### src/rtl/alu_seq_pkg.sv
// rtl/alu_seq_pkg.sv - shared state encodings, button indices and ALU opcodes
package alu_seq_pkg;

    typedef enum logic [1:0] {
        LOAD_A  = 2'b00,
        LOAD_B  = 2'b01,
        LOAD_OP = 2'b10,
        RESULT  = 2'b11
    } state_e;

    localparam int BTN_ENTER = 0;
    localparam int BTN_BACK  = 1;
    localparam int BTN_CLEAR = 2;

    localparam logic [5:0] OP_ADD = 6'h20;
    localparam logic [5:0] OP_SUB = 6'h22;
    localparam logic [5:0] OP_AND = 6'h24;
    localparam logic [5:0] OP_OR  = 6'h25;
    localparam logic [5:0] OP_XOR = 6'h26;
    localparam logic [5:0] OP_NOR = 6'h27;
    localparam logic [5:0] OP_SRL = 6'h02;
    localparam logic [5:0] OP_SRA = 6'h03;

endpackage

### src/rtl/alu.sv
// rtl/alu.sv - combinational ALU, signed two's-complement operands with wrap-around
module alu
    import alu_seq_pkg::*;
#(
    parameter int SIZEDATA = 8,
    parameter int SIZEOP   = 6
) (
    input  logic [SIZEDATA-1:0] data_a_i,
    input  logic [SIZEDATA-1:0] data_b_i,
    input  logic [SIZEOP-1:0]   op_i,
    output logic [SIZEDATA-1:0] result_o
);

    always_comb begin
        result_o = '0;
        case (op_i)
            SIZEOP'(OP_ADD): result_o = data_a_i + data_b_i;
            SIZEOP'(OP_SUB): result_o = data_a_i - data_b_i;
            SIZEOP'(OP_AND): result_o = data_a_i & data_b_i;
            SIZEOP'(OP_OR):  result_o = data_a_i | data_b_i;
            SIZEOP'(OP_XOR): result_o = data_a_i ^ data_b_i;
            SIZEOP'(OP_NOR): result_o = ~(data_a_i | data_b_i);
            SIZEOP'(OP_SRL): result_o = data_a_i >> data_b_i;
            SIZEOP'(OP_SRA): result_o = $signed(data_a_i) >>> data_b_i;
            default:         result_o = '0;
        endcase
    end

endmodule

### src/rtl/button_debouncer.sv
// rtl/button_debouncer.sv - 2-FF synchroniser, stability counter and rising-edge pulse
module button_debouncer #(
    parameter int DEBOUNCE_CYCLES = 100000
) (
    input  logic clk_i,
    input  logic rst_ni,
    input  logic btn_i,
    output logic pulse_o
);

    localparam int CW = $clog2(DEBOUNCE_CYCLES);

    logic          sync1_q, sync2_q;
    logic          deb_q, deb_d;
    logic          deb_prev_q;
    logic          pulse_q;
    logic [CW-1:0] cnt_q, cnt_d;

    // Any cycle where the synced level agrees with the debounced level restarts the count.
    always_comb begin
        cnt_d = '0;
        deb_d = deb_q;
        if (sync2_q != deb_q) begin
            if (cnt_q == CW'(DEBOUNCE_CYCLES - 1)) begin
                deb_d = sync2_q;
            end else begin
                cnt_d = cnt_q + 1'b1;
            end
        end
    end

    always_ff @(posedge clk_i or negedge rst_ni) begin
        if (!rst_ni) begin
            sync1_q    <= 1'b0;
            sync2_q    <= 1'b0;
            deb_q      <= 1'b0;
            deb_prev_q <= 1'b0;
            pulse_q    <= 1'b0;
            cnt_q      <= '0;
        end else begin
            sync1_q    <= btn_i;
            sync2_q    <= sync1_q;
            deb_q      <= deb_d;
            deb_prev_q <= deb_q;
            pulse_q    <= deb_q & ~deb_prev_q;
            cnt_q      <= cnt_d;
        end
    end

    assign pulse_o = pulse_q;

endmodule

### src/rtl/alu_seq_top.sv
// rtl/alu_seq_top.sv - button-sequenced operand/opcode entry around the ALU
// with a registered result, VALID flag and LED display.
module alu_seq_top
    import alu_seq_pkg::*;
#(
    parameter int SIZEDATA        = 8,
    parameter int SIZEOP          = 6,
    parameter int N_BUTTONS       = 3,
    parameter int DEBOUNCE_CYCLES = 100000
) (
    input  logic                 CLK,
    input  logic                 RST_N,
    input  logic [SIZEDATA-1:0]  SWITCHES,
    input  logic [N_BUTTONS-1:0] BUTTONS,
    output logic [SIZEDATA-1:0]  LEDS,
    output logic [1:0]           STATE,
    output logic                 VALID
);

    logic [N_BUTTONS-1:0] pulse;
    state_e               state_q;
    logic [SIZEDATA-1:0]  datoa_q, datob_q, result_q, leds_q;
    logic [SIZEOP-1:0]    opcode_q;
    logic                 valid_q;
    logic [SIZEDATA-1:0]  alu_result;

    for (genvar i = 0; i < N_BUTTONS; i++) begin : g_btn
        button_debouncer #(
            .DEBOUNCE_CYCLES(DEBOUNCE_CYCLES)
        ) u_deb (
            .clk_i  (CLK),
            .rst_ni (RST_N),
            .btn_i  (BUTTONS[i]),
            .pulse_o(pulse[i])
        );
    end

    alu #(
        .SIZEDATA(SIZEDATA),
        .SIZEOP  (SIZEOP)
    ) u_alu (
        .data_a_i(datoa_q),
        .data_b_i(datob_q),
        .op_i    (opcode_q),
        .result_o(alu_result)
    );

    // Button actions come last so CLEAR/exit assignments override the RESULT-state loads.
    always_ff @(posedge CLK or negedge RST_N) begin
        if (!RST_N) begin
            state_q  <= LOAD_A;
            datoa_q  <= '0;
            datob_q  <= '0;
            opcode_q <= '0;
            result_q <= '0;
            valid_q  <= 1'b0;
            leds_q   <= '0;
        end else begin
            if (state_q == RESULT) begin
                result_q <= alu_result;
                valid_q  <= 1'b1;
                if (valid_q) begin
                    leds_q <= result_q;
                end
            end else begin
                leds_q <= SWITCHES;
            end

            if (pulse[BTN_CLEAR]) begin
                state_q  <= LOAD_A;
                datoa_q  <= '0;
                datob_q  <= '0;
                opcode_q <= '0;
                result_q <= '0;
                valid_q  <= 1'b0;
            end else if (pulse[BTN_BACK]) begin
                case (state_q)
                    LOAD_A:  state_q <= LOAD_A;
                    LOAD_B:  state_q <= LOAD_A;
                    LOAD_OP: state_q <= LOAD_B;
                    RESULT: begin
                        state_q <= LOAD_OP;
                        valid_q <= 1'b0;
                    end
                    default: state_q <= LOAD_A;
                endcase
            end else if (pulse[BTN_ENTER]) begin
                case (state_q)
                    LOAD_A: begin
                        datoa_q <= SWITCHES;
                        state_q <= LOAD_B;
                    end
                    LOAD_B: begin
                        datob_q <= SWITCHES;
                        state_q <= LOAD_OP;
                    end
                    LOAD_OP: begin
                        opcode_q <= SWITCHES[SIZEOP-1:0];
                        state_q  <= RESULT;
                    end
                    RESULT: begin
                        state_q <= LOAD_A;
                        valid_q <= 1'b0;
                    end
                    default: state_q <= LOAD_A;
                endcase
            end
        end
    end

    assign LEDS  = leds_q;
    assign STATE = state_q;
    assign VALID = valid_q;

endmodule

### config.mk
export PLATFORM = ihp-sg13g2
export DESIGN_NAME = alu_seq_top
export DESIGN_NICKNAME = d
export VERILOG_FILES = /design/src/rtl/alu_seq_pkg.sv /design/src/rtl/alu.sv /design/src/rtl/button_debouncer.sv /design/src/rtl/alu_seq_top.sv
export SDC_FILE = /design/constraint.sdc
export NUM_CORES = 1
export LEC_CHECK = 0
export ABC_CLOCK_PERIOD_IN_PS = 2200
export BUFFER_PORTS_ARGS = -buffer_cell sg13g2_buf_2
export CAP_MARGIN = 20
export CORE_MARGIN = 24
export CORE_UTILIZATION = 50
export CTS_CLUSTER_DIAMETER = 100
export CTS_CLUSTER_SIZE = 7
export DETAILED_ROUTE_END_ITERATION = 10
export PLACE_DENSITY = 0.72
export SLEW_MARGIN = 0
export SYNTH_ARGS = -nofsm -noshare
export SYNTH_HDL_FRONTEND = slang
export SYNTH_SLANG_ARGS = --single-unit
### constraint.sdc
create_clock -name CLK -period 2.2 [get_ports CLK]
set_input_delay 0.44 -clock CLK [delete_from_list [all_inputs] [get_ports CLK]]
set_output_delay 0.44 -clock CLK [all_outputs]
set_load 0.05 [all_outputs]
# [Word-level counts from Yosys, hierarchy flattened]
# Index checks and enable logic that the tools add are counted.
[totals] latch_bits=0 input_bits=13 mem_bits_rw=0 mem_count=0 regBits=107 elab_cells=108 mem_bits_ro=0
[classes] multipliers=0 eq_ne=19 mux=33 n_shift=2 n_reduce_logical=14 addsub=5 n_lt_le_gt_ge=0 div=0 bitwise_logic=10
[ops] op="two-way mux 17 bit" n=6
[ops] op="two-way mux 8 bit" n=12
[ops] op="one-hot mux 8 bit (8 select lines)" n=1
[ops] op="adder 17 x 1 -> 17 bit (second input constant)" n=3
[ops] op="== test 17 bit (second input constant)" n=3
[ops] op="== test 6 bit (second input constant)" n=6
[ops] op="two-way mux 6 bit" n=4
[ops] op="== test 6 x 2 -> 1 bit (second input constant)" n=2
[ops] op="nonzero test 2 bit" n=5
[ops] op="AND reduction 3 bit" n=3
[ops] op="adder 8 bit" n=1
[ops] op="bitwise AND 8 bit" n=1
[ops] op="NOT 8 bit" n=1
[ops] op="OR 8 bit" n=1
[ops] op="one-hot mux 2 bit (4 select lines)" n=1
[ops] op=">> shifter 8 x 8 -> 8 bit" n=1
[ops] op=">>> shifter 8 x 8 -> 8 bit" n=1
[ops] op="subtractor 8 bit" n=1
[ops] op="bitwise XOR 8 bit" n=1
[ops] op="two-way mux 2 bit" n=3
[ops] op="one-hot mux 2 bit (3 select lines)" n=1
[ops] op="AND reduction 2 bit" n=3
[ops] op="two-way mux 1 bit" n=5
[ops] op="== test 2 bit (second input constant)" n=2
[ops] op="other kinds (9)" n=15

# [Depth between registers and ports, before layout]
# Gate-level depths: netlist of run 1.
[depth] word_depth=6 mapped_depth=12

# [By module]
# A second synthesis of run 1 with hierarchy kept.
[hier_totals] cells_unflattened=738 hier_area_um2=11646.1
[modules_own_cells] module="button_debouncer" area_per_inst_um2=1843.4 seq_area_each_um2=1077.8 cells_each=97 n_inst=3
[modules_own_cells] module="alu_seq_top" area_per_inst_um2=3456.4 seq_area_each_um2=2008.5 cells_each=188 n_inst=1
[modules_own_cells] module="alu" area_per_inst_um2=2659.5 seq_area_each_um2=0.0 cells_each=259 n_inst=1

# [Worst setup path before layout of run 1]
# No wires, ideal clock.
[synth_timing] path_type="register -> register" from="reg g_btn[2].u_deb.cnt_q[0]" to="reg g_btn[2].u_deb.cnt_q[16]" t_arrival_ns=1.531 path_stages_with_launch=13 required_ns=2.077 setup_slack_ns=0.546 setup_time_ns=0.123 path_buffers=3 cell_sequence="dfrbpq_1 -> and4_1 -> and2_1 -> buf_2 -> and4_1 -> and2_1 -> buf_2 -> and4_1 -> and2_1 -> buf_2 -> nand4_1 -> xor2_1 -> nor2_1"
[synth_via] elab_chain_cells=3 word_cells_on_any_way=4 cone_classes="add/sub: 1; eq/ne: 1; mux: 2"
[synth_rtl] item="from (decl)" line_no="button_debouncer.sv:17" rtl="logic [CW-1:0] cnt_q, cnt_d;"
[synth_rtl] item="from (signal assigned)" line_no="button_debouncer.sv:46" rtl="cnt_q <= cnt_d;"
[synth_rtl] item="adder 17 x 1 -> 17 bit or == test 17 bit (tied branches)" line_no="button_debouncer.sv:27, button_debouncer.sv:24"
[synth_rtl] item="two-way mux 17 bit *" line_no="button_debouncer.sv:24" rtl="if (cnt_q == CW'(DEBOUNCE_CYCLES - 1)) begin"
[synth_rtl] item="two-way mux 17 bit *" line_no="button_debouncer.sv:23" rtl="if (sync2_q != deb_q) begin"
[synth_rtl] item="via g_btn[2].u_deb.cnt_d[16]" line_no="button_debouncer.sv:17"
# The timed path passes the listed nets; every way through them passes the cells marked *.
# A chain may end at the register's enable or synchronous reset.

# [Worst setup path in the final report of run 1]
[layout_timing] from="reg datob_q[1]" to="reg result_q[6]"
[layout_via] elab_chain_cells=4 word_cells_on_any_way=7 cone_classes="add/sub: 2; shift: 2; mux: 3"
[layout_rtl] item="from (decl)" line_no="alu_seq_top.sv:22" rtl="logic [SIZEDATA-1:0] datoa_q, datob_q, result_q, leds_q;"
[layout_rtl] item="from (signal assigned)" line_no="alu_seq_top.sv:53" rtl="datob_q <= '0;"
[layout_rtl] item="from (signal assigned)" line_no="alu_seq_top.sv:72" rtl="datob_q <= '0;"
[layout_rtl] item="from (signal assigned)" line_no="alu_seq_top.sv:94" rtl="datob_q <= SWITCHES;"
[layout_rtl] item="subtractor 8 bit, or another cell as far along" line_no="alu.sv:18" rtl="SIZEOP'(OP_SUB): result_o = data_a_i - data_b_i;"
[layout_rtl] item="one-hot mux 8 bit (8 select lines) *" line_no="alu.sv:16" rtl="case (op_i)"
[layout_rtl] item="two-way mux 8 bit *" line_no="alu_seq_top.sv:59" rtl="if (state_q == RESULT) begin"
[layout_rtl] item="two-way mux 8 bit *" line_no="alu_seq_top.sv:69" rtl="if (pulse[BTN_CLEAR]) begin"
[layout_rtl] item="to (signal assigned)" line_no="alu_seq_top.sv:60" rtl="result_q <= alu_result;"
[layout_rtl] item="to (decl)" line_no="alu_seq_top.sv:22"
# Mark *: on every way between the ends. The rest lies on a longest branch, timed or not. The select of a mux whose other input is x is not followed.

==> report_table.html, run 1 <==
<table>
<tr><th>Metric</th><th>Value</th></tr>
<tr><th colspan="2">STA</th></tr>
<tr><td>Number of hold-slack violations in the final timing report</td><td>0</td></tr>
<tr><td>Setup WS post-layout</td><td>368.9 ps</td></tr>
<tr><td>Pins over their fanout limit</td><td>1</td></tr>
<tr><td>Pin slew with the least headroom to its limit</td><td>~540 ps</td></tr>
<tr><td>Ratio of final minimum period to clock period</td><td>0.8323</td></tr>
<tr><td>Pins over their slew limit</td><td>0</td></tr>
<tr><td>Total setup violations reported at the end of the flow</td><td>0</td></tr>
<tr><td>Unrepaired setup endpoints after global routing</td><td>false</td></tr>
<tr><td>Maximum frequency from static timing analysis</td><td>0.5461 GHz</td></tr>
<tr><td>Total negative slack for setup checks</td><td>0 ps</td></tr>
<tr><td>Worst slew slack as a fraction of its limit</td><td>0.7841</td></tr>
<tr><td>Minimum clock period after layout</td><td>1831 ps</td></tr>
<tr><td>Maximum clock skew at final layout</td><td>approximately 5.1 ps</td></tr>
<tr><th colspan="2">Synth</th></tr>
<tr><td>Main synth FF type</td><td>sg13g2_dfrbpq_1</td></tr>
<tr><td>Proportion of synthesized area in mux cells</td><td>0.01787</td></tr>
<tr><td>Simple-gate share of the synthesized area</td><td>0.2453</td></tr>
<tr><td>Combinational family with the most area after synthesis</td><td>simple AND/OR/NAND/NOR gates</td></tr>
<tr><td>Synth unique cells</td><td>35</td></tr>
<tr><td>Warning count from the yosys run</td><td>1</td></tr>
<tr><td>Library cell with the largest summed area after synthesis</td><td>sg13g2_dfrbpq_1</td></tr>
<tr><td>Proportion of synthesized chip area in sequential cells</td><td>0.4650</td></tr>
<tr><td>Number of standard cells after synthesis</td><td>738</td></tr>
<tr><td>Cell with the most instances after synthesis</td><td>sg13g2_dfrbpq_1</td></tr>
<tr><td>Average instance area after synthesis</td><td>roughly 15 sq um</td></tr>
<tr><td>Parity-gate share of the synthesized area counting xor and xnor cells</td><td>0.09400</td></tr>
<tr><td>Post-Syn Nets</td><td>751</td></tr>
<tr><td>Share of the synthesized area in the top cell type</td><td>0.4650</td></tr>
<tr><td>Top cells by instance count after synthesis</td><td>107 x sg13g2_dfrbpq_1, 100 x sg13g2_nand2_1, 90 x sg13g2_nor2_1</td></tr>
<tr><td>Dominant cells by area after synthesis</td><td>sg13g2_dfrbpq_1 47%, sg13g2_nand2_1 6.4%, sg13g2_nor2_1 5.8%, sg13g2_o21ai_1 5.7%, sg13g2_xnor2_1 5.0%</td></tr>
<tr><td>Cell area after synthesis</td><td>~11000 sq um</td></tr>
<tr><td>Synth Register Bits</td><td>107</td></tr>
<tr><td>Compound-Gate Fraction of Synth Area</td><td>0.1239</td></tr>
<tr><th colspan="2">Route</th></tr>
<tr><td>TritonRoute pass-1 iters</td><td>4</td></tr>
<tr><td>Number of DRC violations after detailed-routing iteration 0</td><td>340</td></tr>
<tr><td>Routed WL per cell</td><td>around 25 um</td></tr>
<tr><td>Metal3 routed WL</td><td>7763 um</td></tr>
<tr><td>Total length of routed wires</td><td>a little under 20000 um</td></tr>
<tr><td>Number of DRC violations after detailed routing</td><td>0</td></tr>
<tr><td>Wire length on Metal2</td><td>10750 um</td></tr>
<tr><td>Per-cell via count in the routed design</td><td>6.621</td></tr>
<tr><td>Metal4 layer wire length in the routed design</td><td>964 um</td></tr>
<tr><td>ANT nets after route</td><td>0</td></tr>
<tr><td>Overall via count from detail_route</td><td>5217</td></tr>
<tr><th colspan="2">GRT</th></tr>
<tr><td>Remaining global-route overflow</td><td>0</td></tr>
<tr><td>GRT Util Overall</td><td>0.06759</td></tr>
<tr><td>First-pass GRT wire length</td><td>31540 um</td></tr>
<tr><td>Pin count of the biggest net entering global routing</td><td>17</td></tr>
<tr><td>Via count of the first global-routing pass</td><td>5102</td></tr>
<tr><td>Number of antenna violations at the first check in global routing</td><td>0</td></tr>
<tr><th colspan="2">Power</th></tr>
<tr><td>Sw power</td><td>615.0 uW</td></tr>
<tr><td>IR drop worst, VDD</td><td>5.695 mV</td></tr>
<tr><td>Part of the power in combinational logic</td><td>0.022</td></tr>
<tr><td>Share of total power in the clock network</td><td>0.377</td></tr>
<tr><td>Share of total power consumed by net switching</td><td>0.1420</td></tr>
<tr><td>Total Power</td><td>4332 uW</td></tr>
<tr><td>Flop pwr share</td><td>0.601</td></tr>
<tr><td>Leakage power summed over all cells</td><td>0.6831 uW</td></tr>
<tr><td>Internal Pwr Total</td><td>between 3000 and 4000 uW</td></tr>
<tr><td>Ratio of total power to cell area</td><td>354.9 nW/um^2</td></tr>
<tr><th colspan="2">Placed design</th></tr>
<tr><td>Quantity of I/O buffers inserted on ports</td><td>23</td></tr>
<tr><td>Post-placement setup slack</td><td>420.4 ps</td></tr>
<tr><td>Post-DP HPWL</td><td>15240 um</td></tr>
<tr><td>Cell Count Post-Placement</td><td>around 770</td></tr>
<tr><td>Placer's final routability congestion estimate</td><td>0.4706</td></tr>
<tr><th colspan="2">Clock network</th></tr>
<tr><td>Clock latency on the worst-skew pair</td><td>300 ps</td></tr>
<tr><td>Maximum buffer depth of the clock tree</td><td>2</td></tr>
<tr><td>Clock slew seen by the registers of the worst setup and hold paths</td><td>30 ps</td></tr>
<tr><td>Hold bufs inserted after CTS</td><td>0</td></tr>
<tr><td>Number of clock sinks seen by CTS</td><td>107</td></tr>
<tr><td>Clock buffers created by TritonCTS</td><td>17</td></tr>
<tr><td>Cell at the root of the clock tree</td><td>sg13g2_buf_8</td></tr>
<tr><td>Number of buffers added for setup after CTS</td><td>0</td></tr>
<tr><td>Resized Gates After CTS</td><td>0</td></tr>
<tr><td>H-tree level count</td><td>4</td></tr>
<tr><td>CTS tree</td><td>built</td></tr>
<tr><th colspan="2">Setup path</th></tr>
<tr><td>Highest fanout seen on the critical path</td><td>8</td></tr>
<tr><td>Maximum single-stage delay on the critical path</td><td>270 ps</td></tr>
<tr><td>Worst Setup Start Kind</td><td>flip-flop</td></tr>
<tr><td>Standard cell with the maximum stage delay on the critical path</td><td>sg13g2_xnor2_1</td></tr>
<tr><td>Startpoint of the most critical register-to-register path</td><td>datob_q[1]</td></tr>
<tr><td>Critical-path cell list</td><td>buf_1 -&gt; nor4_2 -&gt; a21oi_1 -&gt; xnor2_1 -&gt; xnor2_1 -&gt; or3_1 -&gt; a22oi_1 -&gt; nor4_1 -&gt; nor2_1</td></tr>
<tr><td>Register-to-register setup slack</td><td>370 ps</td></tr>
<tr><td>Worst Reg2Reg Path Length in Cells</td><td>9</td></tr>
<tr><td>Startpoint-to-endpoint class of the critical path</td><td>flip-flop to flip-flop</td></tr>
<tr><td>Kind of cell adding the most delay to the critical path</td><td>simple AND/OR/NAND/NOR gates</td></tr>
<tr><td>Most used cell along the critical path</td><td>sg13g2_xnor2_1</td></tr>
<tr><td>Buf/Inv on CP</td><td>1</td></tr>
<tr><td>CP required</td><td>around 2400 ps</td></tr>
<tr><td>Critical path depth</td><td>9</td></tr>
<tr><td>Critical Path End Type</td><td>flip-flop</td></tr>
<tr><td>RR Endpoint</td><td>result_q[6]</td></tr>
<tr><td>CP arrival</td><td>2010 ps</td></tr>
<tr><th colspan="2">Worst hold path</th></tr>
<tr><td>Hold_sp</td><td>g_btn[1].u_deb.sync1_q</td></tr>
<tr><td>Worst hold endpoint</td><td>g_btn[1].u_deb.sync2_q</td></tr>
<tr><td>Worst hold path type</td><td>flip-flop to flip-flop</td></tr>
<tr><td>Depth of the worst hold-timing path</td><td>0</td></tr>
<tr><th colspan="2">Outcome</th></tr>
<tr><td>Violations in the final reports</td><td>fanout limit</td></tr>
<tr><td>Outcome</td><td>finished, violations left</td></tr>
<tr><th colspan="2">Die</th></tr>
<tr><td>Number of cell rows</td><td>39</td></tr>
<tr><td>Floorplan die area</td><td>39260 sq um</td></tr>
<tr><td>Core Box Area</td><td>22080 sq um</td></tr>
<tr><td>Initial cell density of the core</td><td>0.5106</td></tr>
<tr><td>Top-level I/O count</td><td>24</td></tr>
<tr><td>Number of tapcells</td><td>0</td></tr>
<tr><td>Die boundary height</td><td>between 150 and 200 um</td></tr>
<tr><td>Die width</td><td>slightly below 200 um</td></tr>
<tr><th colspan="2">Job</th></tr>
<tr><td>Max-cap violations</td><td>0</td></tr>
<tr><th colspan="2">Final layout</th></tr>
<tr><td>Final cell count without fillers</td><td>788</td></tr>
<tr><td>Fraction of layout instances using a drive strength above 1</td><td>0.06091</td></tr>
<tr><td>Area Growth Syn to Fin</td><td>8.289%</td></tr>
<tr><td>Final-stage net count</td><td>798</td></tr>
<tr><td>Number of antenna diodes</td><td>0</td></tr>
</table>
cell families (layout without fill, tap and decap cells):
family | after synthesis | in the layout
AOI/OAI and AO/OA | 145 | 145
xor gates and xnor gates | 73 | 73
buffers and inverters | 77 | 127
DFF | 107 | 107
muxes | 10 | 10
and+or+nand+nor | 326 | 326
metal layers:
layer	vias to the layer above	part of all wire	global-route usage
Metal1	2665	-	-
Metal2	2352	0.55	0.1793
Metal3	200	0.40	0.09812
Metal4	0	0.049	0.002380
Metal5	-	0	0
sequential cells by signal (all words and copies together) (netlist names):
register,cells
g_btn.u_deb.pulse_o,3
g_btn.u_deb.cnt_q,51
datob_q,8
result_q,8
STATE,2
g_btn.u_deb.sync2_q,3
g_btn.u_deb.sync1_q,3
g_btn.u_deb.deb_q,3
g_btn.u_deb.deb_prev_q,3
opcode_q,6
VALID,1
LEDS,8
datoa_q,8
cell type report:
| cell class | instances | area [sq um] |
|---|---|---|
| fill | 1205 | 9870 |
| multi-input combinational | 554 | 5423 |
| sequential | 107 | 5242 |
| clock buffer | 17 | 749.3 |
| timing repair buffer | 83 | 645.9 |
| inverter | 22 | 119.8 |
| clock inverter | 5 | 27.22 |
per-stage QoR:
step           utilization  hold WS, ps  area [sq um]
2_1_floorplan            -        183.6         11270
3_3_place_gp        0.5178        183.9         11430
3_5_place_dp        0.5178        184.5         11430
4_1_cts             0.5529        192.8         12210
5_1_grt             0.5529        194.8         12210
6_report            0.5529        192.4         12210
power by group through the flow:
stage | registers [uW] | clock network (uW) | logic, uW
3_5_place_dp | 2630 | 0 | 97.3
6_report | 2600 | 1630 | 95.5
3_3_place_gp | 2630 | 0 | 94.4
4_1_cts | 2600 | 1660 | 97.7
2_1_floorplan | 2640 | 0 | 27.9
5_1_grt | 2600 | 1730 | 106
how the worst max path moves through the flow:
stage / startpoint / endpoint / slack (ps)
final: datob_q[1] / result_q[6] / 370
after detailed placement: datob_q[1] / result_q[6] / 420
after global routing: datob_q[1] / result_q[6] / 200
after floorplan: g_btn[2].u_deb.cnt_q[0] / g_btn[2].u_deb.cnt_q[16] / 550
after global placement: opcode_q[1] / result_q[6] / 470
after CTS: opcode_q[1] / result_q[6] / 420
placed cells by master, fill, tap and decap left out, drive strengths merged:
master and count:
a21o 2, and3 3, dfrbpq 107, mux2 9, and2 13, xor2 34, nor2b 17, a21oi 53
and4 9, nand2b 12, nand3 30, nor3 23, or4 1, a22oi 8, nand2 100, a221oi 11
inv 27, nor2 91, nand4 10, nand3b 2, or3 2, mux4 1, nor4 9, o21ai 71
buf 100, or2 4, xnor2 39
Power figures use the tool's default switching activity.
==> inputs of run 2 (changes only) <==
Settings changed: ABC_CLOCK_PERIOD_IN_PS 2200 to 1600, PLACE_DENSITY 0.72 to 0.75.
Clock period 2.2 ns to 1.6 ns, I/O delays scaled along.
==> run 2 against run 1 <==
- count of clock-buffer cells in the layout grew 10
- the flow finishes with violations (fanout limit, setup timing)
- clock skew is 2.4 ps higher
- largest cell class unchanged
- register-to-register slack lost 390 ps
- total power rose by 41%
- via count up 9.4%
- highest routed layer is now Metal5
- critical endpoint unchanged
- worst hold slack lost 81 ps
- critical path type unchanged
==> report_table.html, run 2 (same netlist as run 1, synthesis figures left out) <==
<table>
<tr><th>Metric</th><th>Value</th></tr>
<tr><th colspan="2">Route</th></tr>
<tr><td>Per-cell via count in the routed design</td><td>6.611 (-0.15%)</td></tr>
<tr><td>Number of DRC violations after detailed-routing iteration 0</td><td>349 (+2.6%)</td></tr>
<tr><td>TritonRoute pass-1 iters</td><td>5 (+1)</td></tr>
<tr><td>Wire length on Metal2</td><td>11780 um (+9.6%)</td></tr>
<tr><td>Metal4 layer wire length in the routed design</td><td>1461 um (+52%)</td></tr>
<tr><td>Metal3 routed WL</td><td>8260 um (+6.4%)</td></tr>
<tr><td>Overall via count from detail_route</td><td>5705 (+9.4%)</td></tr>
<tr><td>Total length of routed wires</td><td>21530 um (+11%)</td></tr>
<tr><td>ANT nets after route</td><td>0 (unchanged)</td></tr>
<tr><td>Routed WL per cell</td><td>24.94 um (+0.92%)</td></tr>
<tr><td>Number of DRC violations after detailed routing</td><td>0 (unchanged)</td></tr>
<tr><th colspan="2">Outcome</th></tr>
<tr><td>Outcome</td><td>finished, violations left</td></tr>
<tr><td>Violations in the final reports</td><td>fanout limit, setup timing</td></tr>
<tr><th colspan="2">Placed design</th></tr>
<tr><td>Placer's final routability congestion estimate</td><td>0.4727 (+0.45%)</td></tr>
<tr><td>Placed Area</td><td>11890 sq um (+4.0%)</td></tr>
<tr><td>Post-DP HPWL</td><td>16180 um (+6.2%)</td></tr>
<tr><td>Quantity of I/O buffers inserted on ports</td><td>23 (unchanged)</td></tr>
<tr><th colspan="2">Power</th></tr>
<tr><td>Flop pwr share</td><td>0.589 (-0.012)</td></tr>
<tr><td>Internal Pwr Total</td><td>5185 uW (+40%)</td></tr>
<tr><td>IR drop worst, VDD</td><td>7.655 mV (+34%)</td></tr>
<tr><td>Sw power</td><td>900.9 uW (+46%)</td></tr>
<tr><td>Share of total power in the clock network</td><td>0.389 (+0.012)</td></tr>
<tr><td>Share of total power consumed by net switching</td><td>0.1480 (+0.006043)</td></tr>
<tr><td>Leakage power summed over all cells</td><td>0.6539 uW (-4.3%)</td></tr>
<tr><td>Total Power</td><td>6087 uW (+41%)</td></tr>
<tr><td>Part of the power in combinational logic</td><td>0.022 (about the same)</td></tr>
<tr><td>Ratio of total power to cell area</td><td>471.2 nW/um^2 (+33%)</td></tr>
<tr><th colspan="2">Final layout</th></tr>
<tr><td>Number of fill cells in the layout</td><td>1138 (-5.6%)</td></tr>
<tr><td>Flip-flop count of the largest register after layout</td><td>51 (unchanged)</td></tr>
<tr><td>Leading cell type in the layout, fill and taps excluded</td><td>sg13g2_buf_1</td></tr>
<tr><td>Area Growth Syn to Fin</td><td>14.58%</td></tr>
<tr><td>Final-stage net count</td><td>863 (+8.1%)</td></tr>
<tr><td>Commonest cells after routing, fill and taps aside</td><td>117 x sg13g2_buf_1, 100 x sg13g2_nand2_1, 99 x sg13g2_dfrbpq_1</td></tr>
<tr><td>Post-route cell area</td><td>12920 sq um (+5.8%)</td></tr>
<tr><td>Fraction of layout instances using a drive strength above 1</td><td>0.09849 (+0.03758)</td></tr>
<tr><td>Number of antenna diodes</td><td>0 (unchanged)</td></tr>
<tr><td>Largest reg by FF count</td><td>g_btn.u_deb.cnt_q</td></tr>
<tr><th colspan="2">Clock network</th></tr>
<tr><td>Hold bufs inserted after CTS</td><td>0 (unchanged)</td></tr>
<tr><td>Number of clock sinks seen by CTS</td><td>107 (unchanged)</td></tr>
<tr><td>CTS tree</td><td>built</td></tr>
<tr><td>H-tree level count</td><td>4 (unchanged)</td></tr>
<tr><td>Clock latency on the worst-skew pair</td><td>300 ps (about the same)</td></tr>
<tr><td>Clock buffers created by TritonCTS</td><td>17 (unchanged)</td></tr>
<tr><td>Clock slew seen by the registers of the worst setup and hold paths</td><td>30 ps (about the same)</td></tr>
<tr><td>Cell at the root of the clock tree</td><td>sg13g2_buf_8</td></tr>
<tr><td>Maximum buffer depth of the clock tree</td><td>2 (unchanged)</td></tr>
<tr><th colspan="2">Die</th></tr>
<tr><td>Number of cell rows</td><td>39 (unchanged)</td></tr>
<tr><td>Die boundary height</td><td>198.2 um (unchanged)</td></tr>
<tr><td>Floorplan die area</td><td>39260 sq um (unchanged)</td></tr>
<tr><td>Core Box Area</td><td>22080 sq um (unchanged)</td></tr>
<tr><td>Top-level I/O count</td><td>24 (unchanged)</td></tr>
<tr><td>Number of tapcells</td><td>0 (unchanged)</td></tr>
<tr><td>Die width</td><td>198.2 um (unchanged)</td></tr>
<tr><td>Initial cell density of the core</td><td>0.5106 (unchanged)</td></tr>
<tr><th colspan="2">GRT</th></tr>
<tr><td>Pin count of the biggest net entering global routing</td><td>17 (unchanged)</td></tr>
<tr><td>GRT Util Overall</td><td>0.07207 (+0.004478)</td></tr>
<tr><td>First-pass GRT wire length</td><td>33820 um (+7.2%)</td></tr>
<tr><td>Number of antenna violations at the first check in global routing</td><td>0 (unchanged)</td></tr>
<tr><td>Via count of the first global-routing pass</td><td>5401 (+5.9%)</td></tr>
<tr><td>Remaining global-route overflow</td><td>0 (unchanged)</td></tr>
<tr><th colspan="2">STA</th></tr>
<tr><td>Pins over their slew limit</td><td>0 (unchanged)</td></tr>
<tr><td>Setup WS post-layout</td><td>-18.36 ps (-387.2 ps)</td></tr>
<tr><td>Total negative slack for setup checks</td><td>-29.86 ps (-29.86 ps)</td></tr>
<tr><td>Ratio of final minimum period to clock period</td><td>1.011 (+0.1791)</td></tr>
<tr><td>Maximum clock skew at final layout</td><td>7.513 ps (+2.401 ps)</td></tr>
<tr><td>Worst slew slack as a fraction of its limit</td><td>0.8583 (+0.07426)</td></tr>
<tr><td>Maximum frequency from static timing analysis</td><td>0.6179 GHz (+13%)</td></tr>
<tr><td>Total setup violations reported at the end of the flow</td><td>2 (+2)</td></tr>
<tr><td>Number of hold-slack violations in the final timing report</td><td>0 (unchanged)</td></tr>
<tr><td>Pin slew with the least headroom to its limit</td><td>355.3 ps (-186.2 ps)</td></tr>
<tr><td>Unrepaired setup endpoints after global routing</td><td>true</td></tr>
<tr><td>Minimum clock period after layout</td><td>1618 ps (-212.8 ps)</td></tr>
<tr><td>Pins over their fanout limit</td><td>1 (unchanged)</td></tr>
<tr><th colspan="2">Worst hold path</th></tr>
<tr><td>Worst hold path type</td><td>input pin to flip-flop</td></tr>
<tr><td>Hold_sp</td><td>BUTTONS[2]</td></tr>
<tr><th colspan="2">Setup path</th></tr>
<tr><td>Highest fanout seen on the critical path</td><td>6 (-2)</td></tr>
<tr><td>CP arrival</td><td>1790 ps (-220 ps)</td></tr>
<tr><td>Worst Setup Start Kind</td><td>flip-flop</td></tr>
<tr><td>CP required</td><td>1770 ps (-600 ps)</td></tr>
<tr><td>Start point of the critical path</td><td>datob_q[2]</td></tr>
<tr><td>Startpoint of the most critical register-to-register path</td><td>datob_q[2]</td></tr>
<tr><td>Critical Path End Type</td><td>flip-flop</td></tr>
<tr><td>Startpoint-to-endpoint class of the critical path</td><td>flip-flop to flip-flop</td></tr>
<tr><th colspan="2">Job</th></tr>
<tr><td>Max-cap violations</td><td>0 (unchanged)</td></tr>
</table>
==> run 2: cell types whose count changed in the layout (fill, tap and decap cells not counted), moves of 3 or more <==
cell,before,now
sg13g2_nor4_1,8,5
sg13g2_nor2_2,1,4
sg13g2_buf_8,1,4
sg13g2_buf_4,0,3
sg13g2_dfrbpq_2,0,8
sg13g2_buf_1,59,117
sg13g2_and2_1,13,10
sg13g2_buf_2,24,35
sg13g2_dfrbpq_1,107,99
sg13g2_nor4_2,1,4
sg13g2_nor2_1,90,87
sg13g2_and2_2,0,3
==> run 2: power by group through the flow <==
stage	clock (uW)	combinational [uW]	sequential, uW
6_report	2370	135	3580
5_1_grt	2490	148	3590
4_1_cts	2400	137	3580
3_5_place_dp	0	136	3610
3_3_place_gp	0	132	3610
2_1_floorplan	0	38.3	3630
==> run 2: critical path, stage by stage (launching register included) <==
cell and delay, ps:
sg13g2_dfrbpq_1 230, sg13g2_nor4_2 190, sg13g2_a21oi_1 140, sg13g2_xnor2_1 220, sg13g2_xnor2_1 220, sg13g2_buf_1 140
sg13g2_nand3_1 90, sg13g2_nor3_1 130, sg13g2_nor4_2 80, sg13g2_nor2_1 60
==> run 2: repair_timing <==
| action | 4_1_cts | 5_1_grt |
|---|---|---|
| setup buffers | 2 | 9 |
| resized for setup | 2 | 21 |
| cloned | 0 | 0 |
| setup endpoints to repair | 3 | 16 |
| pin swaps | 2 | 24 |
==> run 2: worst paths after layout <==
check                                          to  slack [ps]  depth (start not counted)
min in group asynchronous             opcode_q[1]         400                          2
min reg2reg                g_btn[2].u_deb.sync2_q         200                          0
min                        g_btn[2].u_deb.sync1_q         110                          1
max                                   result_q[6]         -20                          9
max reg2reg                           result_q[6]         -20                          9
max in group asynchronous             result_q[4]         850                          3
==> run 2: through the flow <==
step                instances  setup slack [ps]  hold slack (ps)    util
floorplan                 738            -15.96            183.6       -
global placement          820             55.66            184.2  0.5386
detailed placement        820            -12.33            184.2  0.5386
CTS                       854            0.7583            98.72  0.5786
global route              863            -70.96            80.21  0.5851
finish                    863            -18.36            111.1  0.5851
==> run 2: layout make-up <==
type / count / area [sq um] / share of cell area
Multi-Input combinational cell: 554 / 5481 / 0.4244
Timing Repair Buffer: 148 / 1208 / 0.09355
Sequential cell: 107 / 5256 / 0.4069
Clock buffer: 27 / 821.9 / 0.06363
Clock inverter: 5 / 27.22 / 0.002107
Inverter: 22 / 121.6 / 0.009411
==> run 2: metal layers <==
layer	track usage	share of wire	vias to the layer above
Metal5	0	0.0011	-
Metal3	0.1015	0.38	250
Metal2	0.1959	0.55	2638
Metal1	-	-	2811
Metal4	0.001813	0.068	6
==> inputs of run 3 (changes only) <==
Settings changed: SYNTH_HIERARCHICAL set to 1.
==> run 3 against run 2 <==
- the run still ends with fanout limit, setup timing unresolved
- synthesized cell count is the same
- flip-flop and latch count is the same
- cell count shrank 1.5%
- highest routed layer is now Metal4
==> report_table.html, run 3 <==
<table>
<tr><th>Metric</th><th>Value</th></tr>
<tr><th colspan="2">STA</th></tr>
<tr><td>Smallest hold slack</td><td>109.1 ps (-1.969 ps)</td></tr>
<tr><td>Pins over their slew limit</td><td>0 (unchanged)</td></tr>
<tr><td>Maximum frequency from static timing analysis</td><td>0.5909 GHz (-4.4%)</td></tr>
<tr><td>Pins over their fanout limit</td><td>1 (unchanged)</td></tr>
<tr><td>Ratio of final minimum period to clock period</td><td>1.058 (+0.04625)</td></tr>
<tr><td>Total setup violations reported at the end of the flow</td><td>6 (+4)</td></tr>
<tr><td>Minimum clock period after layout</td><td>1692 ps (+74.00 ps)</td></tr>
<tr><td>Unrepaired setup endpoints after global routing</td><td>true</td></tr>
<tr><td>Pin slew with the least headroom to its limit</td><td>429.1 ps (+73.86 ps)</td></tr>
<tr><td>Setup WS post-layout</td><td>-92.35 ps (-74.00 ps)</td></tr>
<tr><td>Total negative slack for setup checks</td><td>-286.4 ps (-256.5 ps)</td></tr>
<tr><td>Number of hold-slack violations in the final timing report</td><td>0 (unchanged)</td></tr>
<tr><td>Worst slew slack as a fraction of its limit</td><td>0.8289 (-0.02946)</td></tr>
<tr><td>Maximum clock skew at final layout</td><td>5.463 ps (-2.051 ps)</td></tr>
<tr><th colspan="2">Route</th></tr>
<tr><td>Per-cell via count in the routed design</td><td>6.669 (+0.89%)</td></tr>
<tr><td>ANT nets after route</td><td>0 (unchanged)</td></tr>
<tr><td>Number of DRC violations after detailed routing</td><td>0 (unchanged)</td></tr>
<tr><td>Total length of routed wires</td><td>20840 um (-3.2%)</td></tr>
<tr><td>Routed WL per cell</td><td>24.52 um (-1.7%)</td></tr>
<tr><td>TritonRoute pass-1 iters</td><td>4 (-1)</td></tr>
<tr><td>Number of DRC violations after detailed-routing iteration 0</td><td>443 (+27%)</td></tr>
<tr><td>Overall via count from detail_route</td><td>5669 (-0.63%)</td></tr>
<tr><th colspan="2">Setup path</th></tr>
<tr><td>Startpoint-to-endpoint class of the critical path</td><td>flip-flop to flip-flop</td></tr>
<tr><td>Start point of the critical path</td><td>opcode_q[0]</td></tr>
<tr><td>Critical Path End Type</td><td>flip-flop</td></tr>
<tr><td>Critical-path cell list</td><td>nand2b_2 -&gt; or3_2 -&gt; mux2_1 -&gt; nand3_1 -&gt; a221oi_1 -&gt; a21oi_2 -&gt; buf_2 -&gt; o21ai_1 -&gt; xnor2_1 -&gt; o21ai_1 -&gt; nand2_1 -&gt; a21oi_1</td></tr>
<tr><td>Startpoint of the most critical register-to-register path</td><td>opcode_q[0]</td></tr>
<tr><td>Register-to-register setup slack</td><td>-90 ps (-70 ps)</td></tr>
<tr><td>CP arrival</td><td>1870 ps (+80 ps)</td></tr>
<tr><td>Kind of cell adding the most delay to the critical path</td><td>compound AO/OA/AOI/OAI gates</td></tr>
<tr><td>CP required</td><td>1770 ps (about the same)</td></tr>
<tr><td>Buf/Inv on CP</td><td>1 (unchanged)</td></tr>
<tr><td>RR Endpoint</td><td>result_q[5]</td></tr>
<tr><td>Standard cell with the maximum stage delay on the critical path</td><td>sg13g2_a221oi_1</td></tr>
<tr><td>Worst Setup Start Kind</td><td>flip-flop</td></tr>
<tr><td>Highest fanout seen on the critical path</td><td>2 (-4)</td></tr>
<tr><td>Worst Reg2Reg Path Length in Cells</td><td>12 (+3)</td></tr>
<tr><td>Most used cell along the critical path</td><td>sg13g2_o21ai_1</td></tr>
<tr><td>Maximum single-stage delay on the critical path</td><td>220 ps (about the same)</td></tr>
<tr><th colspan="2">Power</th></tr>
<tr><td>Leakage power summed over all cells</td><td>0.6571 uW (+0.48%)</td></tr>
<tr><td>Ratio of total power to cell area</td><td>470.2 nW/um^2 (-0.23%)</td></tr>
<tr><td>IR drop worst, VDD</td><td>12.64 mV (+65%)</td></tr>
<tr><td>Total Power</td><td>6155 uW (+1.1%)</td></tr>
<tr><th colspan="2">Synth</th></tr>
<tr><td>Warning count from the yosys run</td><td>7 (+6)</td></tr>
<tr><td>Synth Register Bits</td><td>107 (unchanged)</td></tr>
<tr><td>Post-Syn Nets</td><td>751 (unchanged)</td></tr>
<tr><td>Main synth FF type</td><td>sg13g2_dfrbpq_1</td></tr>
<tr><td>Top cells by instance count after synthesis</td><td>107 x sg13g2_dfrbpq_1, 75 x sg13g2_nor2_1, 70 x sg13g2_o21ai_1</td></tr>
<tr><td>Proportion of synthesized chip area in sequential cells</td><td>0.4501 (-0.01492)</td></tr>
<tr><td>Number of standard cells after synthesis</td><td>738 (unchanged)</td></tr>
<tr><td>Share of the synthesized area in the top cell type</td><td>0.4501 (-0.01492)</td></tr>
<tr><td>Cell with the most instances after synthesis</td><td>sg13g2_dfrbpq_1</td></tr>
<tr><td>Synth unique cells</td><td>35 (unchanged)</td></tr>
<tr><td>Cell area after synthesis</td><td>11650 sq um (+3.3%)</td></tr>
<tr><td>Library cell with the largest summed area after synthesis</td><td>sg13g2_dfrbpq_1</td></tr>
<tr><td>Dominant cells by area after synthesis</td><td>sg13g2_dfrbpq_1 45%, sg13g2_xnor2_1 6.0%, sg13g2_o21ai_1 5.5%, sg13g2_nor2_1 4.7%, sg13g2_a21oi_1 4.3%</td></tr>
<tr><td>Average instance area after synthesis</td><td>15.78 sq um (+3.3%)</td></tr>
<tr><th colspan="2">Final layout</th></tr>
<tr><td>Flip-flop count of the largest register after layout</td><td>51 (unchanged)</td></tr>
<tr><td>Largest reg by FF count</td><td>g_btn.u_deb/cnt_q</td></tr>
<tr><td>Number of fill cells in the layout</td><td>1187 (+4.3%)</td></tr>
<tr><td>Leading cell type in the layout, fill and taps excluded</td><td>sg13g2_dfrbpq_1</td></tr>
<tr><td>Commonest cells after routing, fill and taps aside</td><td>106 x sg13g2_dfrbpq_1, 97 x sg13g2_buf_1, 74 x sg13g2_nor2_1</td></tr>
<tr><td>Area Growth Syn to Fin</td><td>12.40%</td></tr>
<tr><td>Number of antenna diodes</td><td>0 (unchanged)</td></tr>
<tr><td>Fraction of layout instances using a drive strength above 1</td><td>0.08118 (-0.01732)</td></tr>
<tr><td>Final core area utilization</td><td>0.5836 (-0.001463)</td></tr>
<tr><td>Final-stage net count</td><td>860 (-0.35%)</td></tr>
<tr><th colspan="2">Clock network</th></tr>
<tr><td>Clock slew seen by the registers of the worst setup and hold paths</td><td>30 ps (about the same)</td></tr>
<tr><td>Cell at the root of the clock tree</td><td>sg13g2_buf_8</td></tr>
<tr><td>Clock buffers created by TritonCTS</td><td>17 (unchanged)</td></tr>
<tr><td>Clock latency on the worst-skew pair</td><td>300 ps (about the same)</td></tr>
<tr><td>Maximum buffer depth of the clock tree</td><td>2 (unchanged)</td></tr>
<tr><td>Number of clock sinks seen by CTS</td><td>107 (unchanged)</td></tr>
<tr><td>CTS tree</td><td>built</td></tr>
<tr><td>H-tree level count</td><td>4 (unchanged)</td></tr>
<tr><th colspan="2">GRT</th></tr>
<tr><td>Metal4 track utilization from global routing</td><td>0.004892 (+0.003079)</td></tr>
<tr><td>Pin count of the biggest net entering global routing</td><td>17 (unchanged)</td></tr>
<tr><td>Metal3 routing resource usage after global routing</td><td>0.09765 (-0.003812)</td></tr>
<tr><td>Remaining global-route overflow</td><td>0 (unchanged)</td></tr>
<tr><td>Routing usage on Metal2</td><td>0.1908 (-0.005149)</td></tr>
<tr><td>Via count of the first global-routing pass</td><td>5473 (+1.3%)</td></tr>
<tr><td>GRT Util Overall</td><td>0.07055 (-0.001525)</td></tr>
<tr><td>Busiest grt layer</td><td>Metal2</td></tr>
<tr><td>First-pass GRT wire length</td><td>33720 um (-0.30%)</td></tr>
<tr><td>Number of antenna violations at the first check in global routing</td><td>0 (unchanged)</td></tr>
<tr><th colspan="2">Worst hold path</th></tr>
<tr><td>Hold_sp</td><td>BUTTONS[1]</td></tr>
<tr><td>Worst hold path type</td><td>input pin to flip-flop</td></tr>
<tr><td>Worst hold endpoint</td><td>g_btn[1].u_deb/sync1_q</td></tr>
<tr><td>Depth of the worst hold-timing path</td><td>1 (unchanged)</td></tr>
<tr><th colspan="2">Outcome</th></tr>
<tr><td>Violations in the final reports</td><td>fanout limit, setup timing</td></tr>
<tr><td>Outcome</td><td>finished, violations left</td></tr>
<tr><th colspan="2">Placed design</th></tr>
<tr><td>Quantity of I/O buffers inserted on ports</td><td>23 (unchanged)</td></tr>
<tr><td>Placer's final routability congestion estimate</td><td>0.4447 (-5.9%)</td></tr>
<tr><td>Post-DP HPWL</td><td>16250 um (+0.44%)</td></tr>
<tr><th colspan="2">Die</th></tr>
<tr><td>Core Box Area</td><td>22430 sq um (+1.6%)</td></tr>
<tr><td>Top-level I/O count</td><td>24 (unchanged)</td></tr>
<tr><td>Number of cell rows</td><td>39 (unchanged)</td></tr>
<tr><td>Die boundary height</td><td>200.6 um (+1.2%)</td></tr>
<tr><td>Die width</td><td>200.6 um (+1.2%)</td></tr>
<tr><td>Initial cell density of the core</td><td>0.5192 (+0.008609)</td></tr>
<tr><td>Floorplan die area</td><td>40250 sq um (+2.5%)</td></tr>
<tr><td>Number of tapcells</td><td>0 (unchanged)</td></tr>
<tr><th colspan="2">Job</th></tr>
<tr><td>Max-cap violations</td><td>0 (unchanged)</td></tr>
</table>
[run 3: kinds of logic (layout without fill, tap and decap cells)]
kind of cell              Yosys count  count (layout)  synth area share
and+or+nand+nor                   313             313            0.2418
xor gates and xnor gates           73              73           0.09098
muxes                              27              27           0.04206
DFF                               107             107            0.4501
buffers and inverters              61             173           0.04315
AOI/OAI and AO/OA                 157             157            0.1319
[run 3: per-stage QoR]
stage / cells / setup slack, ps / area (sq um)
floorplan: 738 / -64.32 / 11650
global placement: 823 / -26.38 / 12230
detailed placement: 823 / -67.99 / 12230
CTS: 846 / -67.87 / 13020
global route: 850 / -163.4 / 13090
finish: 850 / -92.35 / 13090
[run 3: layer usage]
| metal | vias up | wire, um |
|---|---|---|
| Metal1 | 2873 | - |
| Metal2 | 2570 | 11510 |
| Metal3 | 226 | 8080 |
| Metal4 | 0 | 1252 |
| Metal5 | - | 0 |
[run 3: where the power goes]
group	switching [uW]	total, uW	internal, uW
combinational	153	248	94.5
clock	745	2250	1510
sequential	30.3	3660	3630
[run 3: layout make-up]
cell class | count | area [sq um] | area share
clock inverter | 5 | 27.22 | 0.002079
timing repair buffer | 135 | 1071 | 0.08177
sequential | 107 | 5244 | 0.4006
multi-input combinational | 570 | 5911 | 0.4516
clock buffer | 17 | 749.3 | 0.05724
inverter | 16 | 88.91 | 0.006791
[run 3: worst register-to-register path: cells and delay by family (launching register included)]
family / cells / stage delay (ps)
compound gates: 5 / 620
simple gates: 4 / 470
flops: 1 / 180
mux: 1 / 150
buf+inv: 1 / 90
xor+xnor: 1 / 80
[run 3: worst max-delay path by stage]
stage,to,slack [ps],cells after the start
final,result_q[5],-90,12
after global routing,result_q[4],-160,13
after CTS,result_q[5],-70,12
after detailed placement,result_q[5],-70,13
after global placement,result_q[5],-30,13
after floorplan,result_q[7],-60,12
[run 3: what timing repair did]
action,4_1_cts,5_1_grt
endpoints found under the setup margin,4,7
resized for setup,0,11
setup buffers,1,4
hold buffers,0,0
pin swaps,6,12
